The PDK used here is IHP SG13G2 with a modified .lib file: the timing, capacitance and power values were changed, while the .lef, .gds and wire RC files are unchanged. All results below are for the modified .lib, and differ from what the original PDK gives.

[src/rtl/pwm_note_sequencer_ctrl.sv]
// Note-sequence controller: steps through a writable {note, len} pattern memory at a
// programmable tempo. Optional staccato gap enabled by defining NOTE_GAP_EN.
module pwm_note_sequencer_ctrl #(
    parameter int unsigned       DEPTH      = 16,
    parameter int unsigned       AW         = 4,
    parameter int unsigned       NOTE_W     = 6,
    parameter logic [NOTE_W-1:0] REST_NOTE  = '0,
    parameter int unsigned       GAP_CYCLES = 256
) (
    input  logic              i_clk,
    input  logic              i_rst,
    input  logic              i_wr_en,
    input  logic [AW-1:0]     i_wr_addr,
    input  logic [NOTE_W+3:0] i_wr_data,
    input  logic [31:0]       i_unit_period,
    input  logic [AW-1:0]     i_last_addr,
    input  logic              i_loop,
    input  logic              i_play,
    input  logic              i_pause,
    input  logic              i_stop,
    output logic [NOTE_W-1:0] o_note,
    output logic              o_note_strobe,
    output logic [AW-1:0]     o_index,
    output logic              o_playing,
    output logic              o_done
);

    typedef enum logic [1:0] {StIdle, StPlay, StPause} state_e;

    state_e            r_state, w_state_next;

    logic [NOTE_W+3:0] r_mem [DEPTH];
    logic [NOTE_W-1:0] r_note;
    logic [3:0]        r_len;
    logic [3:0]        r_len_cnt;
    logic [31:0]       r_unit;
    logic [AW-1:0]     r_index;
    logic              r_strobe;
    logic              r_done;

    logic [31:0]       w_period;
    logic              w_unit_end;
    logic              w_note_end;
    logic              w_at_last;
    logic              w_start;
    logic              w_advance;
    logic              w_finish;
    logic              w_gap;
    logic [AW-1:0]     w_next_index;
    logic [NOTE_W+3:0] w_next_entry;
    logic [NOTE_W+3:0] w_first_entry;

    always_ff @(posedge i_clk) begin
        if (i_wr_en) begin
            r_mem[i_wr_addr] <= i_wr_data;
        end
    end

    assign w_period      = (i_unit_period == 32'd0) ? 32'd1 : i_unit_period;
    assign w_unit_end    = (r_unit >= w_period - 32'd1);
    // len 0 wraps to 15 here, giving the 16-unit note
    assign w_note_end    = w_unit_end && (r_len_cnt == r_len - 4'd1);
    assign w_at_last     = (r_index == i_last_addr);
    assign w_next_index  = w_at_last ? '0 : r_index + AW'(1);
    assign w_next_entry  = r_mem[w_next_index];
    assign w_first_entry = r_mem[0];

    assign w_start   = (r_state == StIdle) && (w_state_next == StPlay);
    // The cycle a pause is taken is frozen, so it never counts toward the note length
    assign w_advance = (r_state == StPlay) && (w_state_next == StPlay);
    assign w_finish  = (r_state == StPlay) && (w_state_next == StIdle) && !i_stop;

    always_ff @(posedge i_clk or posedge i_rst) begin
        if (i_rst) begin
            r_state <= StIdle;
        end else begin
            r_state <= w_state_next;
        end
    end

    always_comb begin
        w_state_next = r_state;
        unique case (r_state)
            StIdle: begin
                if (!i_stop && i_play) w_state_next = StPlay;
            end
            StPlay: begin
                if (i_stop) begin
                    w_state_next = StIdle;
                end else if (i_pause) begin
                    w_state_next = StPause;
                end else if (w_note_end && w_at_last && !i_loop) begin
                    w_state_next = StIdle;
                end
            end
            StPause: begin
                if (i_stop) begin
                    w_state_next = StIdle;
                end else if (i_play) begin
                    w_state_next = StPlay;
                end
            end
            default: w_state_next = StIdle;
        endcase
    end

    always_ff @(posedge i_clk or posedge i_rst) begin
        if (i_rst) begin
            r_note    <= REST_NOTE;
            r_len     <= 4'd0;
            r_len_cnt <= 4'd0;
            r_unit    <= 32'd0;
            r_index   <= '0;
            r_strobe  <= 1'b0;
            r_done    <= 1'b0;
        end else begin
            r_strobe <= 1'b0;
            r_done   <= w_finish;
            if (w_start) begin
                r_index   <= '0;
                r_note    <= w_first_entry[NOTE_W+3:4];
                r_len     <= w_first_entry[3:0];
                r_unit    <= 32'd0;
                r_len_cnt <= 4'd0;
                r_strobe  <= 1'b1;
            end else if (w_state_next == StIdle) begin
                r_index   <= '0;
                r_unit    <= 32'd0;
                r_len_cnt <= 4'd0;
            end else if (w_advance) begin
                if (w_note_end) begin
                    r_index   <= w_next_index;
                    r_note    <= w_next_entry[NOTE_W+3:4];
                    r_len     <= w_next_entry[3:0];
                    r_unit    <= 32'd0;
                    r_len_cnt <= 4'd0;
                    r_strobe  <= 1'b1;
                end else if (w_unit_end) begin
                    r_unit    <= 32'd0;
                    r_len_cnt <= r_len_cnt + 4'd1;
                end else begin
                    r_unit    <= r_unit + 32'd1;
                end
            end
        end
    end

`ifdef NOTE_GAP_EN
    logic [36:0] w_units;
    logic [36:0] w_total;
    logic [36:0] w_remain;
    logic [36:0] w_gap_len;

    assign w_units   = (r_len == 4'd0) ? 37'd16 : 37'(r_len);
    assign w_total   = w_units * 37'(w_period);
    // Cycles of the current note still to come after this one
    assign w_remain  = (w_units - 37'd1 - 37'(r_len_cnt)) * 37'(w_period)
                     + 37'(w_period - 32'd1 - r_unit);
    assign w_gap_len = (37'(GAP_CYCLES) < w_total - 37'd1) ? 37'(GAP_CYCLES)
                                                           : w_total - 37'd1;
    assign w_gap     = (w_remain < w_gap_len);
`else
    // GAP_CYCLES only matters when the gap is built in
    assign w_gap = 1'b0 & (GAP_CYCLES != 0);
`endif

    always_comb begin
        o_note = REST_NOTE;
        if (r_state == StPlay && !w_gap) begin
            o_note = r_note;
        end
        o_note_strobe = r_strobe;
        o_index       = r_index;
        o_playing     = (r_state == StPlay);
        o_done        = r_done;
    end

endmodule

[config.mk]
export PLATFORM = ihp-sg13g2
export DESIGN_NAME = pwm_note_sequencer_ctrl
export DESIGN_NICKNAME = d
export VERILOG_FILES = /design/src/rtl/pwm_note_sequencer_ctrl.sv
export SDC_FILE = /design/constraint.sdc
export NUM_CORES = 1
export LEC_CHECK = 0
export ABC_AREA = 1
export BUFFER_PORTS_ARGS = -buffer_cell sg13g2_buf_2
export CORE_MARGIN = 22
export CORE_UTILIZATION = 60
export CTS_CLUSTER_DIAMETER = 120
export DETAILED_ROUTE_END_ITERATION = 10
export LIB_FILES = /design/modified/sg13g2_stdcell_typ_1p20V_25C.lib
export PLACE_DENSITY_LB_ADDON = 0.25
export SLEW_MARGIN = 0
export SYNTH_ARGS = -nofsm -noshare
export SYNTH_HDL_FRONTEND = slang
export SYNTH_SLANG_ARGS = --single-unit
[constraint.sdc]
create_clock -name i_clk -period 3.7 [get_ports i_clk]
set_clock_uncertainty 0.2 [all_clocks]
set_input_delay 1.11 -clock i_clk [delete_from_list [all_inputs] [get_ports i_clk]]
set_output_delay 1.11 -clock i_clk [all_outputs]
set_load 0.02 [all_outputs]
[ihp-sg13g2_excerpts/config.mk]
# From ihp-sg13g2/config.mk (excerpt)
# A value set with ?= is a default, which the design's own settings replace.
export DONT_USE_CELLS += \
sg13g2_lgcp_1 \
sg13g2_sighold \
sg13g2_slgcp_1 \
sg13g2_dfrbp_2
export CORE_MARGIN ?= 17.5
export PLACE_DENSITY ?= 0.65
export MIN_ROUTING_LAYER    ?= Metal2
export MAX_ROUTING_LAYER    ?= Metal5
[ihp-sg13g2_excerpts/tech.lef]
# From ihp-sg13g2/lef/sg13g2_tech.lef (excerpt)
LAYER Metal1
  TYPE ROUTING ;
  DIRECTION HORIZONTAL ;
  PITCH 0.42 ;
  WIDTH 0.16 ;
END Metal1
LAYER Metal2
  TYPE ROUTING ;
  DIRECTION VERTICAL ;
  PITCH 0.48 ;
  WIDTH 0.20 ;
END Metal2
LAYER Metal3
  TYPE ROUTING ;
  DIRECTION HORIZONTAL ;
  PITCH 0.42 ;
  WIDTH 0.20 ;
END Metal3
LAYER Metal4
  TYPE ROUTING ;
  DIRECTION VERTICAL ;
  PITCH 0.48 ;
  WIDTH 0.20 ;
END Metal4
LAYER Metal5
  TYPE ROUTING ;
  DIRECTION HORIZONTAL ;
  PITCH 0.42 ;
  WIDTH 0.20 ;
END Metal5
# From ihp-sg13g2/lef/sg13g2_stdcell.lef (excerpt)
SITE CoreSite
  CLASS CORE ;
  SIZE 0.48 BY 3.78 ;
END CoreSite
[ihp-sg13g2_excerpts/setRC.tcl]
# From ihp-sg13g2/setRC.tcl (excerpt)
# kohm/um and pF/um, for estimates until the routed wires are extracted.
set_layer_rc -layer Metal2 -resistance 2.53519E-03 -capacitance 1.69121E-04
set_layer_rc -layer Metal3 -resistance 1.54329E-03 -capacitance 1.82832E-04
set_layer_rc -layer Metal4 -resistance 6.31424E-04 -capacitance 1.66454E-04
set_layer_rc -layer Metal5 -resistance 6.84051E-04 -capacitance 8.57431E-05
set_wire_rc -signal -resistance 2.07259E-03 -capacitance 1.73072E-04
set_wire_rc -clock -resistance 2.48603E-03 -capacitance 1.44812E-04
[ihp-sg13g2_excerpts/modified/cells.lib]
/* modified .lib (not the original values) */
/* An excerpt, not the whole library; the values are the modified ones that the flow read. Cells:
   for some kinds of gate, the type with the most instances after synthesis. Some cells of the worst
   setup path after synthesis are included. Delay tables are given for some arcs of that path, cut
   to the rows and columns near its slews and loads. The other tables are samples, cut to their
   first index points. Everything else is left out. */
/* /design/modified/sg13g2_stdcell_typ_1p20V_25C.lib (modified) */
library (sg13g2_stdcell_typ_1p20V_25C) {
  delay_model : table_lookup;
  capacitive_load_unit (1,pf);
  leakage_power_unit : "1pW";
  time_unit : "1ns";
  voltage_unit : "1V";
  input_threshold_pct_fall : 50;
  input_threshold_pct_rise : 50;
  nom_voltage : 1.2;
  output_threshold_pct_fall : 50;
  output_threshold_pct_rise : 50;
  slew_lower_threshold_pct_fall : 20;
  slew_lower_threshold_pct_rise : 20;
  slew_upper_threshold_pct_fall : 80;
  slew_upper_threshold_pct_rise : 80;
  power_lut_template (POWER_7x7ds1) {
    variable_1 : input_transition_time;
    variable_2 : total_output_net_capacitance;
  }
  lu_table_template (TIMING_DELAY_7x7ds1) {
    variable_1 : input_net_transition;
    variable_2 : total_output_net_capacitance;
  }
  power_lut_template (passive_POWER_7x1ds1) {
    variable_1 : input_transition_time;
  }
  cell (sg13g2_a21oi_1) {
    area : 9.072;
    cell_leakage_power : 58.3833;
    pin (Y) {
      direction : "output";
      function : "!((A1*A2)+B1)";
      max_capacitance : 0.3;
      timing () {
        related_pin : "A1";
        timing_sense : negative_unate;
        timing_type : combinational;
        cell_rise (TIMING_DELAY_7x7ds1) {
          index_1 ("0.0186, 0.0966");
          index_2 ("0.001, 0.0234");
          values ( \
            "0.0431574, 0.164407", \
            "0.066836, 0.194269" \
          );
        }
      }
    }
    pin (A1) {
      direction : "input";
      capacitance : 0.00271253;
    }
    pin (A2) {
      direction : "input";
      capacitance : 0.00274454;
    }
    pin (B1) {
      direction : "input";
      capacitance : 0.00259046;
    }
  }
  cell (sg13g2_and3_1) {
    area : 12.7008;
    cell_leakage_power : 63.0647;
    pin (X) {
      direction : "output";
      function : "(A*B*C)";
      max_capacitance : 0.3;
      timing () {
        related_pin : "A";
        timing_sense : positive_unate;
        timing_type : combinational;
        cell_rise (TIMING_DELAY_7x7ds1) {
          index_1 ("0.0186, 0.0966");
          index_2 ("0.001, 0.0234, 0.039");
          values ( \
            "0.0899004, 0.165508, 0.209471", \
            "0.1217, 0.197818, 0.242069" \
          );
        }
      }
    }
    pin (A) {
      direction : "input";
      capacitance : 0.00278929;
    }
    pin (B) {
      direction : "input";
      capacitance : 0.00276585;
    }
    pin (C) {
      direction : "input";
      capacitance : 0.00277473;
    }
  }
  cell (sg13g2_buf_1) {
    area : 7.2576;
    cell_leakage_power : 72.8092;
    pin (X) {
      direction : "output";
      function : "A";
      max_capacitance : 0.3;
    }
    pin (A) {
      direction : "input";
      capacitance : 0.00221812;
    }
  }
  cell (sg13g2_buf_4) {
    area : 14.5152;
    pin (X) {
      direction : "output";
      function : "A";
      max_capacitance : 1.2;
      timing () {
        related_pin : "A";
        timing_sense : positive_unate;
        timing_type : combinational;
        cell_rise (TIMING_DELAY_7x7ds1) {
          index_1 ("0.0186, 0.0966, 0.174");
          index_2 ("0.001, 0.0936, 0.156");
          values ( \
            "0.0411004, 0.0849538, 0.110487", \
            "0.065286, 0.109825, 0.135225", \
            "0.0824, 0.128374, 0.153676" \
          );
        }
      }
    }
    pin (A) {
      direction : "input";
      capacitance : 0.00362811;
    }
  }
  cell (sg13g2_dfrbpq_1) {
    area : 48.9888;
    cell_leakage_power : 316.52;
    pin (Q) {
      direction : "output";
      function : "IQ";
      max_capacitance : 0.3;
      timing () {
        related_pin : "CLK";
        timing_sense : non_unate;
        timing_type : rising_edge;
        cell_rise (TIMING_DELAY_7x7ds1) {
          index_1 ("0.0186, 0.0966, 0.174");
          index_2 ("0.001, 0.0234, 0.039");
          values ( \
            "0.104729, 0.148443, 0.177464", \
            "0.129902, 0.174, 0.2031", \
            "0.1471, 0.191118, 0.22021" \
          );
        }
      }
    }
    pin (CLK) {
      direction : "input";
      capacitance : 0.00296356;
      internal_power () {
        rise_power (passive_POWER_7x1ds1) {
          index_1 ("0.0186, 0.0966");
          values ( \
            "0.00729089, 0.00703593" \
          );
        }
      }
    }
    pin (D) {
      direction : "input";
      capacitance : 0.00151899;
    }
    pin (RESET_B) {
      direction : "input";
      capacitance : 0.00544273;
    }
    ff (IQ,IQN) {
      clear : "RESET_B'";
      clocked_on : "CLK";
      next_state : "D";
    }
  }
  cell (sg13g2_inv_1) {
    area : 5.4432;
    cell_leakage_power : 39.062;
    pin (Y) {
      direction : "output";
      function : "!(A)";
      max_capacitance : 0.3;
    }
    pin (A) {
      direction : "input";
      capacitance : 0.00249468;
    }
  }
  cell (sg13g2_inv_2) {
    area : 7.2576;
    pin (Y) {
      direction : "output";
      function : "!(A)";
      max_capacitance : 0.6;
      timing () {
        related_pin : "A";
        timing_sense : negative_unate;
        timing_type : combinational;
        cell_rise (TIMING_DELAY_7x7ds1) {
          index_1 ("0.0186, 0.0966");
          index_2 ("0.001, 0.0468");
          values ( \
            "0.0160936, 0.0758719", \
            "0.0302971, 0.114044" \
          );
        }
      }
    }
    pin (A) {
      direction : "input";
      capacitance : 0.00493715;
    }
  }
  cell (sg13g2_mux2_1) {
    area : 18.144;
    cell_leakage_power : 140.413;
    pin (X) {
      direction : "output";
      function : "(!S*A0)+(S*A1)";
      max_capacitance : 0.3;
      timing () {
        related_pin : "A0";
        timing_sense : positive_unate;
        timing_type : combinational;
        cell_rise (TIMING_DELAY_7x7ds1) {
          index_1 ("0.0186, 0.0966, 0.174");
          index_2 ("0.001, 0.0234, 0.039");
          values ( \
            "0.0793178, 0.150218, 0.194784", \
            "0.114972, 0.186207, 0.23087", \
            "0.139235, 0.211366, 0.256173" \
          );
        }
      }
    }
    pin (A0) {
      direction : "input";
      capacitance : 0.00208541;
    }
    pin (A1) {
      direction : "input";
      capacitance : 0.00216346;
    }
    pin (S) {
      direction : "input";
      capacitance : 0.00378773;
    }
  }
  cell (sg13g2_nand2_1) {
    area : 7.2576;
    cell_leakage_power : 38.9979;
    pin (Y) {
      direction : "output";
      function : "!(A*B)";
      max_capacitance : 0.3;
      internal_power () {
        related_pin : "B";
        rise_power (POWER_7x7ds1) {
          index_1 ("0.0186, 0.0966");
          index_2 ("0.001, 0.0234");
          values ( \
            "0.00138107, 0.00148553", \
            "0.00127306, 0.00138915" \
          );
        }
      }
    }
    pin (A) {
      direction : "input";
      capacitance : 0.00265506;
    }
    pin (B) {
      direction : "input";
      capacitance : 0.00273987;
    }
  }
  cell (sg13g2_nand2_2) {
    area : 10.8864;
    pin (Y) {
      direction : "output";
      function : "!(A*B)";
      max_capacitance : 0.6;
      timing () {
        related_pin : "A";
        timing_sense : negative_unate;
        timing_type : combinational;
        cell_fall (TIMING_DELAY_7x7ds1) {
          index_1 ("0.0186, 0.0966");
          index_2 ("0.001, 0.0468");
          values ( \
            "0.021652, 0.10022", \
            "0.0379581, 0.13251" \
          );
        }
      }
    }
    pin (A) {
      direction : "input";
      capacitance : 0.00514429;
    }
    pin (B) {
      direction : "input";
      capacitance : 0.00525608;
    }
  }
  cell (sg13g2_nor2_1) {
    area : 7.2576;
    cell_leakage_power : 48.0956;
    pin (Y) {
      direction : "output";
      function : "!(A+B)";
      max_capacitance : 0.3;
      timing () {
        related_pin : "A";
        timing_sense : negative_unate;
        timing_type : combinational;
        cell_fall (TIMING_DELAY_7x7ds1) {
          index_1 ("0.0186, 0.0966");
          index_2 ("0.001, 0.0234");
          values ( \
            "0.0233867, 0.0712933", \
            "0.0478361, 0.11462" \
          );
        }
      }
      timing () {
        related_pin : "B";
        timing_sense : negative_unate;
        timing_type : combinational;
        cell_rise (TIMING_DELAY_7x7ds1) {
          index_1 ("0.0186, 0.0966");
          index_2 ("0.001, 0.0234, 0.039");
          values ( \
            "0.0329626, 0.156132, 0.239919", \
            "0.054236, 0.188965, 0.272844" \
          );
        }
      }
    }
    pin (A) {
      direction : "input";
      capacitance : 0.00231092;
    }
    pin (B) {
      direction : "input";
      capacitance : 0.00221849;
    }
  }
  cell (sg13g2_o21ai_1) {
    area : 9.072;
    cell_leakage_power : 75.984;
    pin (Y) {
      direction : "output";
      function : "!((A1+A2)*B1)";
      max_capacitance : 0.3;
      timing () {
        related_pin : "A1";
        timing_sense : negative_unate;
        timing_type : combinational;
        cell_fall (TIMING_DELAY_7x7ds1) {
          index_1 ("0.0186, 0.0966");
          index_2 ("0.001, 0.0234");
          values ( \
            "0.0301228, 0.0918996", \
            "0.0475879, 0.114761" \
          );
        }
      }
      internal_power () {
        related_pin : "B1";
        rise_power (POWER_7x7ds1) {
          index_1 ("0.0186, 0.0966, 0.174");
          index_2 ("0.001, 0.0234, 0.039");
          values ( \
            "0.00126008, 0.0016422, 0.00163653", \
            "0.00114597, 0.00146658, 0.00149558", \
            "0.00125629, 0.00135895, 0.00146041" \
          );
        }
      }
    }
    pin (A1) {
      direction : "input";
      capacitance : 0.00320297;
    }
    pin (A2) {
      direction : "input";
      capacitance : 0.00317357;
    }
    pin (B1) {
      direction : "input";
      capacitance : 0.00304915;
    }
  }
  cell (sg13g2_or2_1) {
    area : 9.072;
    cell_leakage_power : 96.5118;
    pin (X) {
      direction : "output";
      function : "(A+B)";
      max_capacitance : 0.3;
      timing () {
        related_pin : "A";
        timing_sense : positive_unate;
        timing_type : combinational;
        cell_rise (TIMING_DELAY_7x7ds1) {
          index_1 ("0.0186, 0.0966");
          index_2 ("0.001, 0.0234");
          values ( \
            "0.0411477, 0.0893089", \
            "0.0682772, 0.11682" \
          );
        }
      }
    }
    pin (A) {
      direction : "input";
      capacitance : 0.00199969;
    }
    pin (B) {
      direction : "input";
      capacitance : 0.00186067;
    }
  }
  cell (sg13g2_tiehi) {
    area : 7.2576;
    cell_leakage_power : 24.3878;
    pin (L_HI) {
      direction : "output";
      function : "1";
    }
  }
  cell (sg13g2_xnor2_1) {
    area : 14.5152;
    cell_leakage_power : 142.18;
    pin (Y) {
      direction : "output";
      function : "!(A^B)";
      max_capacitance : 0.3;
      timing () {
        related_pin : "A";
        timing_sense : non_unate;
        timing_type : combinational;
        cell_rise (TIMING_DELAY_7x7ds1) {
          index_1 ("0.0186, 0.0966");
          index_2 ("0.001, 0.0234");
          values ( \
            "0.0320937, 0.109985", \
            "0.0483433, 0.128964" \
          );
        }
      }
    }
    pin (A) {
      direction : "input";
      capacitance : 0.00584666;
    }
    pin (B) {
      direction : "input";
      capacitance : 0.00529184;
    }
  }
}
The following results are with the modified .lib, not the original.
Use of the excerpt's cells after synthesis

Instances and area:

| cell type        | number | area of all instances (µm²) |
|---|---|---|
| nand2_1          | 261    | 1894.2 |
| o21ai_1          | 260    | 2358.7 |
| dfrbpq_1         | 214    | 10483.6 |
| inv_1            | 162    | 881.8 |
| nor2_1           | 157    | 1139.4 |
| a21oi_1          | 139    | 1261.0 |
| buf_1            | 80     | 580.6 |
| xnor2_1          | 55     | 798.3 |
| nand2_2          | 18     | 196.0 |
| inv_2            | 9      | 65.3 |
| buf_4            | 5      | 72.6 |
| mux2_1           | 2      | 36.3 |
| and3_1           | 2      | 25.4 |
| or2_1            | 1      | 9.1 |
| tiehi            | 1      | 7.3 |
| other types (19) | 170    | 1778.0 |
| total            | 1536   | 21587.6 |

Worst setup path after synthesis, arc by arc

OpenSTA, ideal clock, no wires.

Path type: in2reg
Arrival at the input port: 1.1100 ns

Arcs:

| cell type     | pins     | edge in and out | slew at the input (ns) | fanout | load (pF) | cell delay (ns) |
|---|---|---|---|---|---|---|
| nor2_1        | A -> Y   | rise -> fall    | 0.0000                 | 2      | 0.0052    | 0.0258 |
| nand2_1       | A -> Y   | fall -> rise    | 0.0218                 | 2      | 0.0067    | 0.0312 |
| nor2_1        | A -> Y   | rise -> fall    | 0.0307                 | 1      | 0.0026    | 0.0309 |
| nand2_1       | A -> Y   | fall -> rise    | 0.0202                 | 2      | 0.0066    | 0.0306 |
| o21ai_1       | A1 -> Y  | rise -> fall    | 0.0313                 | 1      | 0.0025    | 0.0372 |
| buf_2         | A -> X   | fall -> fall    | 0.0238                 | 5      | 0.0164    | 0.0488 |
| nor2_2        | B -> Y   | fall -> rise    | 0.0221                 | 2      | 0.0105    | 0.0570 |
| nand2_2       | A -> Y   | rise -> fall    | 0.0585                 | 2      | 0.0094    | 0.0459 |
| nor2_2        | B -> Y   | fall -> rise    | 0.0366                 | 3      | 0.0109    | 0.0626 |
| nand2b_1      | B -> Y   | rise -> fall    | 0.0606                 | 4      | 0.0116    | 0.0765 |
| nor2_2        | B -> Y   | fall -> rise    | 0.0643                 | 3      | 0.0131    | 0.0783 |
| nand2b_2      | B -> Y   | rise -> fall    | 0.0725                 | 3      | 0.0094    | 0.0494 |
| (+9 left out) | --       | --              | --                     | --     | --        | -- |
| nand2b_1      | A_N -> Y | fall -> fall    | 0.0215                 | 1      | 0.0022    | 0.0537 |
| nor2_1        | B -> Y   | fall -> rise    | 0.0225                 | 1      | 0.0055    | 0.0588 |
| nand2_2       | B -> Y   | rise -> fall    | 0.0595                 | 3      | 0.0077    | 0.0480 |
| nand3_1       | A -> Y   | fall -> rise    | 0.0304                 | 1      | 0.0052    | 0.0326 |
| nand2_2       | A -> Y   | rise -> fall    | 0.0324                 | 5      | 0.0134    | 0.0465 |
| nand3_1       | A -> Y   | fall -> rise    | 0.0427                 | 1      | 0.0026    | 0.0296 |
| buf_2         | A -> X   | rise -> rise    | 0.0299                 | 7      | 0.0184    | 0.0511 |
| nand3_1       | A -> Y   | rise -> fall    | 0.0285                 | 2      | 0.0099    | 0.0795 |
| inv_2         | A -> Y   | fall -> rise    | 0.0838                 | 5      | 0.0167    | 0.0554 |
| buf_4         | A -> X   | rise -> rise    | 0.0468                 | 10     | 0.0269    | 0.0622 |
| nand2_1       | A -> Y   | rise -> fall    | 0.0259                 | 1      | 0.0030    | 0.0317 |
| o21ai_1       | B1 -> Y  | fall -> rise    | 0.0327                 | 1      | 0.0015    | 0.0210 |

Arrival time: 2.7269 ns
Data required time: 3.4192 ns
Slack: 0.6922 ns

The following results are with the modified .lib, not the original.
==> results.cfg <==
[outcome]
outcome = complete, but fails checks
violations = hold timing

[worst_setup_path]
r2r_setup_slack_ns = 1.20
worst_ep_arrival_time_ns = 3.25
cpMaxStageDelayCell = nand4_1
worstPathRequired_ns = 3.58
rr_worst_depth = 33
path_class = in -> reg
crit_path_start_kind = input pin
max_stage_delay_ns = 0.15
cp_common_cell = nand3_1
crit_path_max_fanout = 8
crit_path_end_kind = register

[yosys]
ys.flop_type = dfrbpq_1
synth_area_leaders = dfrbpq_1 (49%), o21ai_1 (11%), nand2_1 (8.8%)
ys.warnings.count = 1
syn_area_mm2 = 0.0216
yosysSeqAreaShare = 0.486
ys_seq_elements = 214
synthDominantCellAreaShare = 0.486
yosysTopAreaCell = dfrbpq_1
avgSynthCellArea_um2 = 14.1
synth_most_common_cell = nand2_1
synth.distinct_cells = 34
synthCells = 1536
synthTopCellsByCount = nand2_1 (261), o21ai_1 (260), dfrbpq_1 (214), inv_1 (162), nor2_1 (157)

[power_and_ir_drop]
power_leakage_nw = 396
ir_drop_uv = 5140
p_per_area_mw_per_mm2 = 186

[sta]
drv_fanout = 0
max_freq_ghz = 0.296
timing.hold.ws_ns = -0.00205
slew_viol_final = 0
setup_viol = 0
slew_headroom = 0.842
finalSetupTns_ns = 0
rsz0062_at_grt = no
worst_pin_slew_ns = 0.396
final.period_utilization = 0.912
hold_viol = 3
fin_crit_ns = 3.38

[drt]
wl_metal4_mm = 1.90
wirelength_mm = 41.1
drtIter0Drc = 655
wl_metal2_mm = 22.2
first_pass_iters = 5
vias_per_cell = 5.74
vias = 10600
antenna_left = 0
drc_errors = 0
wl_metal3_mm = 17.1
wl_per_cell_um = 22.2

[hold_path]
holdPathStages = 2
worstHoldPathType = reg -> reg

[floorplan]
pin_count = 70
rows = 50
tap-cell-count = 0
die_y_um = 234
die-area_mm2 = 0.0546
core_area_mm2 = 0.0358
start_util = 0.602
chipWidth_um = 234

[clocking]
cts_root_buf = buf_8
cts_tree = done
clock-sinks = 214
clkTransAtPathRegs_ns = 0.02
cts_buffers = 32
cts_max_path_buffers = 3
ctsHtreeMaxLevel = 2
insertion_delay_ns = 0.16

[placement]
portBuffers = 69
gp_congestion = 0.519
dp.cells = 1790
hpwl_mm = 31.7

[final_layout]
drive_gt1_frac = 0.0870
layout.nets = 1908
fin_cells = 1851
n_antenna_cell = 0
final_util = 0.706
syn2layout_area_growth_pct = 17.2

[grt]
grtUsageTotal = 0.0986
grt_first_pass_wirelength_mm = 64.6
grt_max_degree = 9
first_global_vias = 10000
antenna_found_initial = 0
grt_overflow = 0

[job]
max_cap_violations = 0
==> sequential cells by signal (all words and copies together), names as in the netlist <==
register / count
r_len: 4
r_note: 6
r_mem: 160
r_state: 2
r_unit: 32
o_index: 4
o_note_strobe: 1
r_len_cnt: 4
o_done: 1
==> critical path, delay by kind of cell <==
kind / cells / cell delay [ns]
buf+inv: 4 / 0.27
compound gates: 2 / 0.12
simple gates: 24 / 1.74
==> cell usage in the layout, fill, tap and decap left out, drive strengths merged, types with 2 or more instances in the layout <==
cell	n
tiehi	160
a21oi	139
nor2b	14
dfrbpq	214
o21ai	260
mux2	2
xor2	6
inv	173
nand4	5
nand3b	12
nand2	279
dlygate4sd3	24
and3	2
nor3	32
nand2b	20
buf	223
nand3	43
xnor2	55
a221oi	2
nor2	175
a22oi	3
nor4	4
and2	2
==> cell type report <==
| cell class | count | area (µm²) |
|---|---|---|
| Fill cell | 1714 | 10500 |
| Sequential cell | 214 | 10500 |
| Multi-Input combinational cell | 1057 | 9370 |
| Timing Repair Buffer | 214 | 1920 |
| Clock buffer | 33 | 1390 |
| Tie cell | 160 | 1160 |
| Inverter | 172 | 982 |
| Clock inverter | 1 | 7.26 |
==> report_power, final <==
part           switching, mW  total [mW]  internal (mW)
sequential             0.115        2.55           2.43
clock                  0.657        1.39          0.734
combinational          0.493       0.771          0.278
==> what timing repair did <==
action,CTS,global route
gates resized for setup,0,1
endpoints found under the setup margin,0,31
setup buffers,0,3
hold endpoints to repair,24,0
hold buffers,24,0
==> path summary, 6_finish.rpt <==
path / to / start
max: r_unit[4] / i_unit_period[21]
min: r_mem[0][0] / r_mem[0][0]
max reg2reg: r_unit[31] / r_unit[2]
min reg2reg: r_mem[0][0] / r_mem[0][0]
max in group asynchronous: r_note[4] / i_rst
min in group asynchronous: o_done / i_rst
==> per-layer routing <==
metal   GRT usage  part of all wire
Metal2      0.261              0.54
Metal3      0.145              0.41
Metal4   0.000643             0.046
Metal5          0          0.000073
==> metrics by stage <==
| step | power [mW] | hold WS [ns] | setup slack [ns] | area [µm²] |
|---|---|---|---|---|
| final | 4.71 | -0.00205 | 0.324 | 25300 |
| after global routing | 4.95 | 0.00712 | 0.0735 | 25300 |
| after CTS | 4.71 | 0.000550 | 0.204 | 25300 |
| after detailed placement | 3.28 | -0.0136 | 0.0288 | 23500 |
| after global placement | 3.24 | -0.0187 | 0.169 | 23500 |
| after floorplan | 3.03 | -0.0250 | 0.692 | 22700 |
==> kinds of logic after synthesis <==
kind of cell              after synthesis  synth area share
DFF                                   214             0.486
other                                   1          0.000336
buffers and inverters                 264            0.0804
and+or+nand+nor                       589             0.220
xor gates and xnor gates               61            0.0410
muxes                                   2           0.00168
AOI/OAI and AO/OA                     405             0.171
Power figures use the tool's default switching activity.
